[src/rtl/noc_alloc_pkg.sv]
// Shared types and constants for the NoC switch allocator slice.
// State encodings, index-width helper and default port count.
package noc_alloc_pkg;

   localparam int PORTS_DEF = 5;

   typedef enum logic {
      IDLE     = 1'b0,
      RESERVED = 1'b1
   } allocState_t;

   function automatic int idxWidth(input int n);
      return (n <= 2) ? 1 : $clog2(n);
   endfunction

endpackage

[src/rtl/switch_allocator_if.sv]
// Route-reservation bundle between input-port buffers and the allocator.
// master = port/crossbar side, slave = allocator.
interface switch_allocator_if
   import noc_alloc_pkg::*;
#(
   parameter int PORTS         = PORTS_DEF,
   parameter int REQUEST_WIDTH = 3
);

   logic [PORTS-1:0]               routeReserveRequestValid;
   logic [PORTS*REQUEST_WIDTH-1:0] routeReserveRequest;
   logic [PORTS-1:0]               routeRelease;
   logic [PORTS-1:0]               routeReserveStatus;
   logic [PORTS-1:0]               outputReserved;
   logic [PORTS*REQUEST_WIDTH-1:0] outputSelect;
   logic [PORTS-1:0]               inputGranted;

   modport master (
      output routeReserveRequestValid,
      output routeReserveRequest,
      output routeRelease,
      input  routeReserveStatus,
      input  outputReserved,
      input  outputSelect,
      input  inputGranted
   );

   modport slave (
      input  routeReserveRequestValid,
      input  routeReserveRequest,
      input  routeRelease,
      output routeReserveStatus,
      output outputReserved,
      output outputSelect,
      output inputGranted
   );

endinterface

[src/rtl/switch_allocator_rr_arbiter.sv]
// Combinational round-robin arbiter: one-hot grant to the first
// requester strictly above ptr, wrapping to index 0.
module rr_arbiter
   import noc_alloc_pkg::*;
#(
   parameter int PORTS = PORTS_DEF,
   parameter int PW    = idxWidth(PORTS)
) (
   input  logic [PORTS-1:0] req,
   input  logic [PW-1:0]    ptr,
   output logic [PORTS-1:0] grant
);

   logic [PORTS-1:0] reqHi;
   logic [PORTS-1:0] pick;
   logic             done;

   always_comb begin
      reqHi = '0;
      for (int j = 0; j < PORTS; j++) begin
         reqHi[j] = req[j] && (j > int'(ptr));
      end
      pick = (|reqHi) ? reqHi : req;
   end

   always_comb begin
      grant = '0;
      done  = 1'b0;
      for (int j = 0; j < PORTS; j++) begin
         if (!done && pick[j]) begin
            grant[j] = 1'b1;
            done     = 1'b1;
         end
      end
   end

endmodule

[src/rtl/switch_allocator.sv]
// Per-router output-port allocator with hold-until-tail reservations.
// Define SWITCH_ALLOC_RELEASE_BYPASS_EN to regrant on the release edge.
module switch_allocator
   import noc_alloc_pkg::*;
#(
   parameter int PORTS         = PORTS_DEF,
   parameter int REQUEST_WIDTH = 3
) (
   input logic         clk,
   input logic         rst,
   switch_allocator_if.slave bus
);

   localparam int RW = REQUEST_WIDTH;

   allocState_t      state     [PORTS];
   allocState_t      stateNext [PORTS];
   logic [RW-1:0]    owner     [PORTS];
   logic [RW-1:0]    ownerNext [PORTS];
   logic [RW-1:0]    pointer   [PORTS];
   logic [RW-1:0]    pointerNext [PORTS];
   logic [RW-1:0]    reqSlice  [PORTS];
   logic [PORTS-1:0] eligible  [PORTS];
   logic [PORTS-1:0] grant     [PORTS];
   logic [PORTS-1:0] granted;
   logic [PORTS-1:0] grantedNext;
   logic [PORTS-1:0] status;
   logic [PORTS-1:0] statusNext;
   logic [PORTS-1:0] releasing;
   logic [PORTS-1:0] freeOut;
   logic [PORTS-1:0] win;

   for (genvar i = 0; i < PORTS; i++) begin : g_slice
      assign reqSlice[i] = bus.routeReserveRequest[i*RW +: RW];
   end

   always_comb begin
      releasing = '0;
      for (int o = 0; o < PORTS; o++) begin
         for (int i = 0; i < PORTS; i++) begin
            if (state[o] == RESERVED && owner[o] == RW'(i)
                && bus.routeRelease[i])
               releasing[o] = 1'b1;
         end
      end
   end

   // The releasing owner still has granted set, so it stays ineligible.
   always_comb begin
      for (int o = 0; o < PORTS; o++) begin
`ifdef SWITCH_ALLOC_RELEASE_BYPASS_EN
         freeOut[o] = (state[o] == IDLE) || releasing[o];
`else
         freeOut[o] = (state[o] == IDLE);
`endif
         eligible[o] = '0;
         for (int i = 0; i < PORTS; i++) begin
            eligible[o][i] = bus.routeReserveRequestValid[i]
                             && reqSlice[i] == RW'(o)
                             && !granted[i]
                             && freeOut[o];
         end
      end
   end

   for (genvar o = 0; o < PORTS; o++) begin : g_arb
      rr_arbiter #(
         .PORTS (PORTS),
         .PW    (RW)
      ) u_arb (
         .req   (eligible[o]),
         .ptr   (pointer[o]),
         .grant (grant[o])
      );
      assign win[o] = |grant[o];
      assign bus.outputReserved[o] = (state[o] == RESERVED);
      assign bus.outputSelect[o*RW +: RW] = owner[o];
   end

   always_ff @(posedge clk) begin
      if (rst) begin
         for (int o = 0; o < PORTS; o++) begin
            state[o]   <= IDLE;
            owner[o]   <= '0;
            pointer[o] <= RW'(PORTS - 1);
         end
         granted <= '0;
         status  <= '0;
      end else begin
         for (int o = 0; o < PORTS; o++) begin
            state[o]   <= stateNext[o];
            owner[o]   <= ownerNext[o];
            pointer[o] <= pointerNext[o];
         end
         granted <= grantedNext;
         status  <= statusNext;
      end
   end

   always_comb begin
      for (int o = 0; o < PORTS; o++) begin
         stateNext[o] = state[o];
         unique case (1'b1)
            win[o]:       stateNext[o] = RESERVED;
            releasing[o]: stateNext[o] = IDLE;
            default:      stateNext[o] = state[o];
         endcase
      end
   end

   always_comb begin
      grantedNext = granted;
      statusNext  = '0;
      for (int o = 0; o < PORTS; o++) begin
         ownerNext[o]   = owner[o];
         pointerNext[o] = pointer[o];
         for (int i = 0; i < PORTS; i++) begin
            if (releasing[o] && owner[o] == RW'(i))
               grantedNext[i] = 1'b0;
         end
      end
      for (int o = 0; o < PORTS; o++) begin
         for (int i = 0; i < PORTS; i++) begin
            if (grant[o][i]) begin
               ownerNext[o]   = RW'(i);
               pointerNext[o] = RW'(i);
               grantedNext[i] = 1'b1;
               statusNext[i]  = 1'b1;
            end
         end
      end
   end

   assign bus.routeReserveStatus = status;
   assign bus.inputGranted       = granted;

endmodule

[src/flat_wrapper.sv]
// flat-port wrapper written by rule: the top's interface ports become plain ports
module switch_allocator_flat import noc_alloc_pkg::*;
#(
   parameter int PORTS         = PORTS_DEF,
   parameter int REQUEST_WIDTH = 3
)
  (clk, rst, bus_routeReserveRequestValid, bus_routeReserveRequest, bus_routeRelease, bus_routeReserveStatus, bus_outputReserved, bus_outputSelect, bus_inputGranted);
  switch_allocator_if #(.PORTS(PORTS), .REQUEST_WIDTH(REQUEST_WIDTH)) bus_i ();
  input logic clk;
  input logic rst;
  input wire logic [$bits(bus_i.routeReserveRequestValid)-1:0] bus_routeReserveRequestValid;
  input wire logic [$bits(bus_i.routeReserveRequest)-1:0] bus_routeReserveRequest;
  input wire logic [$bits(bus_i.routeRelease)-1:0] bus_routeRelease;
  output wire logic [$bits(bus_i.routeReserveStatus)-1:0] bus_routeReserveStatus;
  output wire logic [$bits(bus_i.outputReserved)-1:0] bus_outputReserved;
  output wire logic [$bits(bus_i.outputSelect)-1:0] bus_outputSelect;
  output wire logic [$bits(bus_i.inputGranted)-1:0] bus_inputGranted;
  assign bus_i.routeReserveRequestValid = bus_routeReserveRequestValid;
  assign bus_i.routeReserveRequest = bus_routeReserveRequest;
  assign bus_i.routeRelease = bus_routeRelease;
  assign bus_routeReserveStatus = bus_i.routeReserveStatus;
  assign bus_outputReserved = bus_i.outputReserved;
  assign bus_outputSelect = bus_i.outputSelect;
  assign bus_inputGranted = bus_i.inputGranted;
  switch_allocator #(.PORTS(PORTS), .REQUEST_WIDTH(REQUEST_WIDTH)) u_core (.clk(clk), .rst(rst), .bus(bus_i));
endmodule
[config.mk]
export PLATFORM = asap7
export DESIGN_NAME = switch_allocator_flat
export DESIGN_NICKNAME = d
export VERILOG_FILES = /design/src/rtl/noc_alloc_pkg.sv /design/src/rtl/switch_allocator_if.sv /design/src/rtl/switch_allocator_rr_arbiter.sv /design/src/rtl/switch_allocator.sv /design/src/flat_wrapper.sv
export SDC_FILE = /design/constraint.sdc
export NUM_CORES = 1
export LEC_CHECK = 0
export ABC_AREA = 1
export BUFFER_PORTS_ARGS = -buffer_cell BUFx2_ASAP7_75t_R
export CELL_PAD_IN_SITES_DETAIL_PLACEMENT = 0
export CELL_PAD_IN_SITES_GLOBAL_PLACEMENT = 1
export CORE_ASPECT_RATIO = 0.5
export CORE_MARGIN = 1.2
export CORE_UTILIZATION = 35
export CORNER = TC
export DETAILED_ROUTE_END_ITERATION = 6
export PLACE_DENSITY = 0.72
export SKIP_LAST_GASP = 1
export SYNTH_ARGS = -nofsm -noshare
export SYNTH_HDL_FRONTEND = slang
export SYNTH_SLANG_ARGS = --single-unit
[constraint.sdc]
# times in ps, capacitances in fF
create_clock -name clk -period 415 [get_ports clk]
set_input_delay 20.75 -clock clk [delete_from_list [all_inputs] [get_ports clk]]
set_output_delay 20.75 -clock clk [all_outputs]
set_load 2 [all_outputs]
==> results of run 1 <==
-- through the flow --
stage	cells	cell area (µm²)	power, W	worst slack, ps	util [%]
after floorplan	430	49.4	0.000238	106	-
after global placement	524	53.0	0.000260	69.4	39.1
after detailed placement	524	53.0	0.000260	68.8	39.1
after CTS	533	53.9	0.000328	72.7	39.7
after global routing	533	53.9	0.000339	53.4	39.7
final	533	53.9	0.000327	73.8	39.7
-- area by class of cell --
type / count / area (µm²)
inverters: 83 / 3.82
multi-input cells: 290 / 33.1
clock buffers: 8 / 0.860
well taps: 60 / 1.75
repair buffers: 57 / 4.16
flip-flops and latches: 35 / 10.2
fillers: 770 / 81.7
-- layout by cell type, fill, tap and decap left out, types with 2 or more instances in the layout --
master | synthesis | final
AOI211x1 | 5 | 5
AND5x1 | 17 | 17
AO22x1 | 2 | 2
OA21x2 | 6 | 6
NAND3x2 | 2 | 2
NAND2x1 | 33 | 33
BUFx4 | 0 | 5
INVx1 | 72 | 72
NOR3x1 | 13 | 13
AND4x2 | 3 | 3
OR4x1 | 4 | 4
BUFx2 | 11 | 59
AND4x1 | 9 | 9
AO21x1 | 9 | 9
OAI21x1 | 15 | 15
AND2x4 | 2 | 2
OA211x2 | 6 | 6
OR5x1 | 10 | 10
DFFHQNx1 | 35 | 35
AND2x2 | 21 | 21
AO21x2 | 3 | 3
NOR2x2 | 15 | 15
NAND3x1 | 25 | 25
AND3x1 | 14 | 14
NAND2x2 | 7 | 7
INVx2 | 9 | 9
OA22x2 | 2 | 2
AOI21x1 | 19 | 19
NOR2x1 | 34 | 34
INVx3 | 2 | 2
OR3x1 | 12 | 12
-- sequential cells by signal (all words and copies together) (netlist names) --
signal	flops
u_core.owner	5
u_core.bus.routeReserveStatus	5
u_core.bus.inputGranted	5
u_core.pointer	15
u_core.state	5
-- worst register-to-register path, stage delays in order (launching register included) --
cell	delay, ps
DFFHQNx1	84
NAND2x2	25
INVx1	18
AND4x1	37
NOR2x2	21
NAND2x1	23
AOI21x1	22
NOR2x1	22
NAND3x1	21
NAND3x1	21
OAI21x1	20
NAND2x2	18
-- layer usage --
metal	up-vias	GRT usage, %	routed length (µm)	share of wire, %
M3	304	13.6	543	41
M6	0	0	6	0.45
M5	3	2.20	57	4.3
M4	56	2.88	171	13
M1	1529	-	-	-
M7	-	0	0	0
M2	2108	19.7	546	41
-- synth_stat cells --
cell type and number:
NAND2x1 33, BUFx6f 4, BUFx4f 2, INVx2 9
AND2x2 21, OR4x1 4, BUFx12f 1, NAND2x2 7
AO31x2 1, AND4x2 3, BUFx2 11, OA21x2 6
OR3x1 12, NOR2x1 34, INVx1 72, OA211x2 6
NAND3x2 2, AOI21x1 19, AND5x1 17, OAI21x1 15
AO22x1 2, AO21x1 9, AND2x4 2, DFFHQNx1 35
NOR2x2 15, AND4x1 9, NAND3x1 25, OR2x2 1
OA22x2 2, OR5x1 10, BUFx3 4, INVx3 2
AOI211x1 5, AO21x2 3, AND3x1 14, NOR3x1 13
-- power groups by stage --
stage	clock network, W	logic, W	registers [W]
floorplan	0	0.000107	0.000131
global placement	0	0.000119	0.000140
detailed placement	0	0.000119	0.000140
CTS	0.0000723	0.000120	0.000136
global route	0.0000761	0.000126	0.000137
finish	0.0000712	0.000120	0.000136
-- kinds of logic after synthesis --
family | count (synthesis) | share of synthesized area (%)
simple gates | 222 | 50.8
buf+inv | 105 | 12.3
compound gates | 68 | 16.3
flops | 35 | 20.7
-- worst max-delay path by stage --
stage / startpoint / endpoint / slack (ps) / depth (start not counted)
global placement: u_core.bus.inputGranted[4] / u_core.bus.inputGranted[4] / 69 / 11
detailed placement: u_core.bus.inputGranted[4] / u_core.bus.inputGranted[4] / 69 / 11
CTS: u_core.bus.inputGranted[4] / u_core.bus.inputGranted[4] / 73 / 11
global route: u_core.bus.inputGranted[4] / u_core.bus.inputGranted[4] / 53 / 11
floorplan: u_core.pointer[0][1] / u_core.bus.inputGranted[4] / 106 / 11
finish: u_core.bus.inputGranted[4] / u_core.bus.inputGranted[4] / 74 / 11
==> results.md, run 1 <==
* Synth Net Count at 457
* Post-CTS Resized at 0
* Post-Route Skew at 3.68 ps
* First-pass GRT wire length at 1.96 mm
* Routed wire length per instance at 2.49 µm
* Leak at 46.7 nW
* P&R area growth vs syn at 9.19%
* Worst-skew pair later-pin latency at 57 ps
* I/O Pins at 57
* R2R cell count at 11
* P_sw at 0.000126 W
* Max Cap Viol at 0
* Initial core utilization at 36.4%
* Drt drc at 0
* Comb power frac at 36.6%
* Num rows at 30
* CTS tree: done
* Final hold violations at 0
* Maximum VDD drop at 1.43 mV
* TNS Setup at 0 ps
* Hold depth at 3
* Postcts setup bufs at 0
* Hold Crit Start: rst
* Routed Antenna Nets at 0
* Slowest CP cell: DFFHQNx1
* Tot GR Track Use at 7.88%
* Synth top area share at 20.7%
* Post-synthesis cell area at 49.4 µm²
* Post-synthesis instance total at 430
* Clock Power Share at 21.8%
* Final net count at 499
* Fmax at 2930 MHz
* Worst rel slew slack at 50.5%
* Worst Hold Class: input port to flip-flop
* Crit path cell chain: NAND2x2 > INVx1 > AND4x1 > NOR2x2 > NAND2x1 > AOI21x1 > NOR2x1 > NAND3x1 > NAND3x1 > OAI21x1 > NAND2x2
* Seq pwr share at 41.7%
* RSZ-0062 raised after global routing: no
* Internal at 0.000201 W
* Worst EP required at 462 ps
* Top post-synthesis cells by area: DFFHQNx1, NAND3x1, INVx1
* Startpoint Class: flip-flop
* Final setup vio count at 0
* WHS at 6.04 ps
* DP HPWL at 1.13 mm
* Seq/Total Area, Yosys at 20.7%
* Worst flop-to-flop path startpoint: u_core.bus.inputGranted[4]
* Period utilization at 82.2%
* Clock sink count at 35
* Port-buffer cells at 56
* Chip Height at 10.8 µm
* Yosys top cell by area: DFFHQNx1
* Yosys warnings at 4
* CP Buf/Inv Count at 1
* Power per cell area at 6070 nW/µm²
* # diodes at 0
* Status: finished clean
* Worst R2R Setup Slack at 74 ps
* CTS Hold Bufs at 1
* Worst Hold End: u_core.bus.inputGranted[2]
* Worst Tran Pin Value at 158 ps
* CP max FO at 5
* CTS Root Cell: BUFx4
* Fin. max-slew vios at 0
* Via Count at 4,000
* Routability cong. at 0.610
* Grt ovf at 0
* Worst R2R End: u_core.bus.inputGranted[4]
* Post-synth cell types at 36
* #FFs+latches synth at 35
* CP Data Arrival Time at 388 ps
* Vias in the first global route at 3,627
* Pin count of the biggest net entering global routing at 17
* Avg Cell Area, Syn at 0.115 µm²
* Share of cells above drive strength 1 at 30.7%
* CTS H-tree lvls at 2
* Horiz. Die Dim at 19.2 µm
* Sw frac at 38.6%
* Drt initial violations at 111
* WS Path Type: flip-flop to flip-flop
* Crit end category: flip-flop
* Vias per cell at 7.50
* Clock Pin Slew Worst Setup and Hold Paths at 23 ps
* CTS Buf Count at 5
* Crit-path leading delay family: simple AND/OR/NAND/NOR gates
* CP max stage delay at 84 ps
* Final wirelength at 1.33 mm
* Drt first pass iters at 6
* Clock Path Buffers at 2
* Crit path time final at 341 ps
* Core box area at 136 µm²
* Die ar. at 207 µm²
No activity file was read; power rests on OpenSTA's default activity.
==> run 2, diff against run 1 <==
Clock period 415 ps to 340 ps, I/O delays scaled along.
==> results.md, run 2 (same netlist as run 1, synthesis figures left out) <==
* Drt first pass iters at 4 (-2)
* Placed Instance Area at 54.9 µm² (+3.6%)
* Status: finished clean
* Chip Height at 10.8 µm (unchanged)
* Share of cells above drive strength 1 at 36.3% (+5.6 points)
* Via Count at 4,179 (+4.5%)
* Final Power at 0.000418 W (+28%)
* CP Data Arrival Time at 377 ps (-10 ps)
* WS Path Type: flip-flop to flip-flop
* Vias per cell at 7.48 (-0.38%)
* DP HPWL at 1.16 mm (+2.4%)
* Worst Setup SP: u_core.bus.inputGranted[1]
* Worst rel slew slack at 51.1% (+0.55 points)
* Worst R2R Setup Slack at 6 ps (-68 ps)
* Leak at 51.8 nW (+11%)
* Worst-skew pair later-pin latency at 57 ps (about the same)
* Biggest register: u_core.pointer
* P&R area growth vs syn at 14.7%
* Hold Crit Start: rst
* Most common cell after layout, fill and taps aside: INVx1
* Crit path time final at 334 ps (-7.25 ps)
* Die ar. at 207 µm² (unchanged)
* CTS Root Cell: BUFx4
* Worst Hold Class: input port to flip-flop
* Commonest cells after routing, fill and taps aside: INVx1, BUFx2, NOR2x1, NAND2x1, DFFHQNx1
* Routed wire length per instance at 2.45 µm (-1.6%)
* Final setup vio count at 0 (unchanged)
* First-pass GRT wire length at 2.03 mm (+3.3%)
* Final net count at 526 (+5.4%)
* Crit end category: flip-flop
* Horiz. Die Dim at 19.2 µm (unchanged)
* Period utilization at 98.2% (+16 points)
* Initial core utilization at 36.4% (unchanged)
* Tot GR Track Use at 8.13% (+0.25 points)
* Final wirelength at 1.37 mm (+3.2%)
* Clock sink count at 35 (unchanged)
* CTS tree: done
* Routed Antenna Nets at 0 (unchanged)
* Worst flop-to-flop path startpoint: u_core.bus.inputGranted[1]
* Worst Tran Pin Value at 157 ps (-1.75 ps)
* Maximum VDD drop at 1.76 mV (+23%)
* Max reg flops at 15 (unchanged)
* # diodes at 0 (unchanged)
* CTS H-tree lvls at 2 (unchanged)
* Worst EP required at 384 ps (-78 ps)
* Fmax at 2990 MHz (+2.2%)
* CTS Buf Count at 5 (unchanged)
* Num rows at 30 (unchanged)
* Final Instance Area at 56.6 µm² (+5.1%)
* Post-Route Skew at 3.23 ps (-0.456 ps)
* Vias in the first global route at 3,695 (+1.9%)
* Final hold violations at 0 (unchanged)
* Max Cap Viol at 0 (unchanged)
* Core box area at 136 µm² (unchanged)
* Routability cong. at 0.590 (-3.3%)
* CP max FO at 4 (-1)
* I/O Pins at 57 (unchanged)
* RSZ-0062 raised after global routing: yes
* Drt initial violations at 123 (+11%)
* Clock Path Buffers at 2 (unchanged)
* Fin. max-slew vios at 0 (unchanged)
* Drt drc at 0 (unchanged)
* Power per cell area at 7390 nW/µm² (+22%)
* WHS at 3.10 ps (-2.94 ps)
* Startpoint Class: flip-flop
* Grt ovf at 0 (unchanged)
* Port-buffer cells at 56 (unchanged)
* Pin count of the biggest net entering global routing at 17 (unchanged)
* Clock Pin Slew Worst Setup and Hold Paths at 22 ps (about the same)
run 2: changes by cell type in the layout (fill, tap and decap cells not counted), sizes merged:
cell / before / now
BUF: 65 / 91
run 2: what timing repair did:
action | in CTS | in global routing
endpoints found under the hold margin | 2 | 1
resized for setup | 1 | 9
pin swaps | 0 | 9
setup buffers | 1 | 4
setup endpoints to repair | 2 | 7
hold buffers | 1 | 1
cloned | 0 | 0
run 2: final timing paths:
check / endpoint / cells after the start
worst max-delay path: u_core.bus.inputGranted[3] / 11
worst min-delay path: u_core.bus.inputGranted[2] / 3
worst max register to register: u_core.bus.inputGranted[3] / 11
worst min register to register: u_core.pointer[0][8] / 1
run 2: cell type report:
| type | count | area (µm²) |
|---|---|---|
| fill | 701 | 79.0 |
| multi-input combinational | 290 | 33.4 |
| sequential | 35 | 10.3 |
| timing repair buffer | 84 | 6.56 |
| inverter | 83 | 3.83 |
| tap | 60 | 1.75 |
| clock buffer | 7 | 0.831 |
run 2: critical path, cell delays in order (launching register included):
cell and delay (ps):
DFFHQNx2 74, NAND2x2 19, BUFx3 23, NOR2x1 11
AND3x2 33, NOR2x2 16, NAND3x1 26, OAI21x1 19
NOR2x1 27, AO22x2 29, OAI21x1 14, NAND2x1 28
run 2: per-layer routing:
layer | up-vias | GRT usage [%] | routed length (µm)
M7 | - | 0 | 0
M6 | 0 | 0 | 0
M5 | 0 | 2.08 | 51
M4 | 54 | 1.83 | 131
M3 | 290 | 14.7 | 591
M2 | 2254 | 20.7 | 592
M1 | 1581 | - | -
run 2: through the flow:
step	TNS [ps]	utilization, %	setup slack, ps	std cells
after global routing	-10.0	41.8	-4.31	559
after global placement	-13.8	40.5	-7.79	545
after detailed placement	-4.57	40.5	-3.47	545
after CTS	0	41.2	5.54	554
after floorplan	0	-	30.6	430
final	0	41.8	6.09	559
run 2: where the power goes:
part            total, W  switching, W  internal, W
registers       0.000162     0.0000185     0.000143
clock network  0.0000888     0.0000445    0.0000443
logic           0.000168     0.0000979    0.0000701
==> run 3, diff against run 2 <==
Settings changed: CORE_UTILIZATION 35 to 45, PLACE_DENSITY 0.72 to 0.88.
==> results.md, run 3 (same netlist as run 1, synthesis figures left out) <==
* Status: finished clean
* FILL cells at 579 (-17%)
* Initial core utilization at 47.7% (+11 points)
* Port-buffer cells at 56 (unchanged)
* Fin. max-slew vios at 0 (unchanged)
* Chip Height at 9.81 µm (-9.2%)
* CP Data Arrival Time at 384 ps (+7 ps)
* Core box area at 103 µm² (-24%)
* CP Buf/Inv Count at 0 (-1)
* Startpoint Class: flip-flop
* Crit path cell chain: AND2x2 > NAND2x1 > NOR3x1 > NOR2x2 > NAND2x1 > AOI21x1 > NOR2x1 > NAND3x1 > NAND2x1 > AO21x2
* Final wirelength at 1.28 mm (-6.6%)
* Routed Antenna Nets at 0 (unchanged)
* Leak at 49.1 nW (-5.3%)
* CP most frequent cell: NAND2x1
* Cell depth of the worst setup path at 10 (-1)
* Crit path time final at 331 ps (-3.06 ps)
* Routed wire length per instance at 2.37 µm (-3.1%)
* R2R cell count at 10 (-1)
* Worst Hold Class: input port to flip-flop
* Vias per cell at 7.53 (+0.78%)
* Most common cell after layout, fill and taps aside: INVx1
* Max reg flops at 15 (unchanged)
* CTS H-tree lvls at 2 (unchanged)
* Worst EP required at 394 ps (+10 ps)
* Vias in the first global route at 3,701 (+0.16%)
* Biggest register: u_core.pointer
* Non-Filler Instances at 539 (-3.6%)
* Drt first pass iters at 4 (unchanged)
* CP max stage delay at 66 ps (-8 ps)
* RSZ-0062 raised after global routing: yes
* Via Count at 4,061 (-2.8%)
* WS Path Type: flip-flop to flip-flop
* Period utilization at 97.3% (-0.90 points)
* First-pass GRT wire length at 1.92 mm (-5.2%)
* Fmax at 3020 MHz (+0.93%)
* Worst Tran Pin Value at 154 ps (-2.93 ps)
* Drt drc at 0 (unchanged)
* Routability cong. at 0.612 (+3.7%)
* Final net count at 513 (-2.5%)
* Finished Core Util at 53.1% (+11 points)
* I/O Pins at 57 (unchanged)
* Grt ovf at 0 (unchanged)
* Clock sink count at 35 (unchanged)
* CTS Buf Count at 5 (unchanged)
* Horiz. Die Dim at 17.2 µm (-10%)
* Clock Path Buffers at 2 (unchanged)
* Worst rel slew slack at 52.0% (+0.92 points)
* Slowest CP cell: DFFHQNx1
* Drt initial violations at 90 (-27%)
* DP HPWL at 1.09 mm (-5.7%)
* CP max FO at 5 (+1)
* Crit-path leading delay family: simple AND/OR/NAND/NOR gates
* Clock Pin Slew Worst Setup and Hold Paths at 23 ps (about the same)
* Hold depth at 3 (unchanged)
* Placed insts at 529 (-2.9%)
* CTS tree: done
* Crit end category: flip-flop
* Max Cap Viol at 0 (unchanged)
* Pin count of the biggest net entering global routing at 17 (unchanged)
* Tot GR Track Use at 9.10% (+0.97 points)
* Num rows at 26 (-13%)
* Maximum VDD drop at 2.10 mV (+19%)
* P&R area growth vs syn at 11.3%
* Final setup vio count at 0 (unchanged)
* CTS Root Cell: BUFx4
* Post-Route Skew at 3.05 ps (-0.177 ps)
* Power per cell area at 7440 nW/µm² (+0.65%)
* TNS Setup at 0 ps (unchanged)
* Die ar. at 169 µm² (-19%)
* Worst R2R Setup Slack at 9 ps (+3 ps)
* Final hold violations at 0 (unchanged)
* Share of cells above drive strength 1 at 33.1% (-3.2 points)
* Worst-skew pair later-pin latency at 57 ps (about the same)
* # diodes at 0 (unchanged)
* Commonest cells after routing, fill and taps aside: INVx1, BUFx2, NOR2x1, NAND2x1, DFFHQNx1
-- run 3: cell count changes in the layout (fill, tap and decap cells not counted), sizes merged --
cell	change
BUF	-12
-- run 3: area by class of cell --
| type | count | area (µm²) | area share (%) |
|---|---|---|---|
| inverters | 83 | 3.82 | 6.96 |
| flip-flops and latches | 35 | 10.2 | 18.6 |
| multi-input cells | 290 | 33.1 | 60.3 |
| well taps | 52 | 1.52 | 2.76 |
| clock buffers | 8 | 0.860 | 1.57 |
| repair buffers | 71 | 5.38 | 9.80 |
-- run 3: path summary, 6_finish.rpt --
path,end,from
worst max-delay path,u_core.pointer[0][14],u_core.bus.inputGranted[2]
worst min-delay path,u_core.bus.inputGranted[2],rst
worst max register to register,u_core.pointer[0][14],u_core.bus.inputGranted[2]
worst min register to register,u_core.pointer[0][11],u_core.pointer[0][11]
-- run 3: routing by layer --
layer | wire length [µm] | GRT usage (%) | vias up
M4 | 198 | 3.58 | 59
M3 | 527 | 15.6 | 311
M5 | 48 | 2.36 | 2
M1 | - | - | 1557
M7 | 0 | 0 | -
M2 | 497 | 22.1 | 2132
M6 | 5 | 1.12 | 0
-- run 3: power breakdown --
part | internal [W] | switching [W]
logic | 0.0000646 | 0.0000929
clock network | 0.0000446 | 0.0000434
registers | 0.000143 | 0.0000200
total | 0.000252 | 0.000156
-- run 3: through the flow --
| stage | worst slack [ps] | instance area [µm²] | hold slack (ps) | power, W |
|---|---|---|---|---|
| floorplan | 30.6 | 49.4 | 33.8 | 0.000290 |
| global placement | -0.0182 | 53.9 | 48.1 | 0.000323 |
| detailed placement | 0.209 | 53.9 | 49.0 | 0.000323 |
| CTS | 2.91 | 54.8 | 1.68 | 0.000407 |
| global route | -1.44 | 54.9 | 0.722 | 0.000420 |
| finish | 9.15 | 54.9 | 1.63 | 0.000408 |
-- run 3: worst register-to-register path: stages (launching register included) --
cell      delay (ps)
DFFHQNx1          66
AND2x2            39
NAND2x1           23
NOR3x1            21
NOR2x2            22
NAND2x1           19
AOI21x1           27
NOR2x1            24
NAND3x1           28
NAND2x1           26
AO21x2            34
-- run 3: what timing repair did --
action,CTS,global route
hold endpoints to repair,2,0
endpoints found under the setup margin,0,7
resized for setup,0,2
hold buffers,1,0
setup buffers,0,1
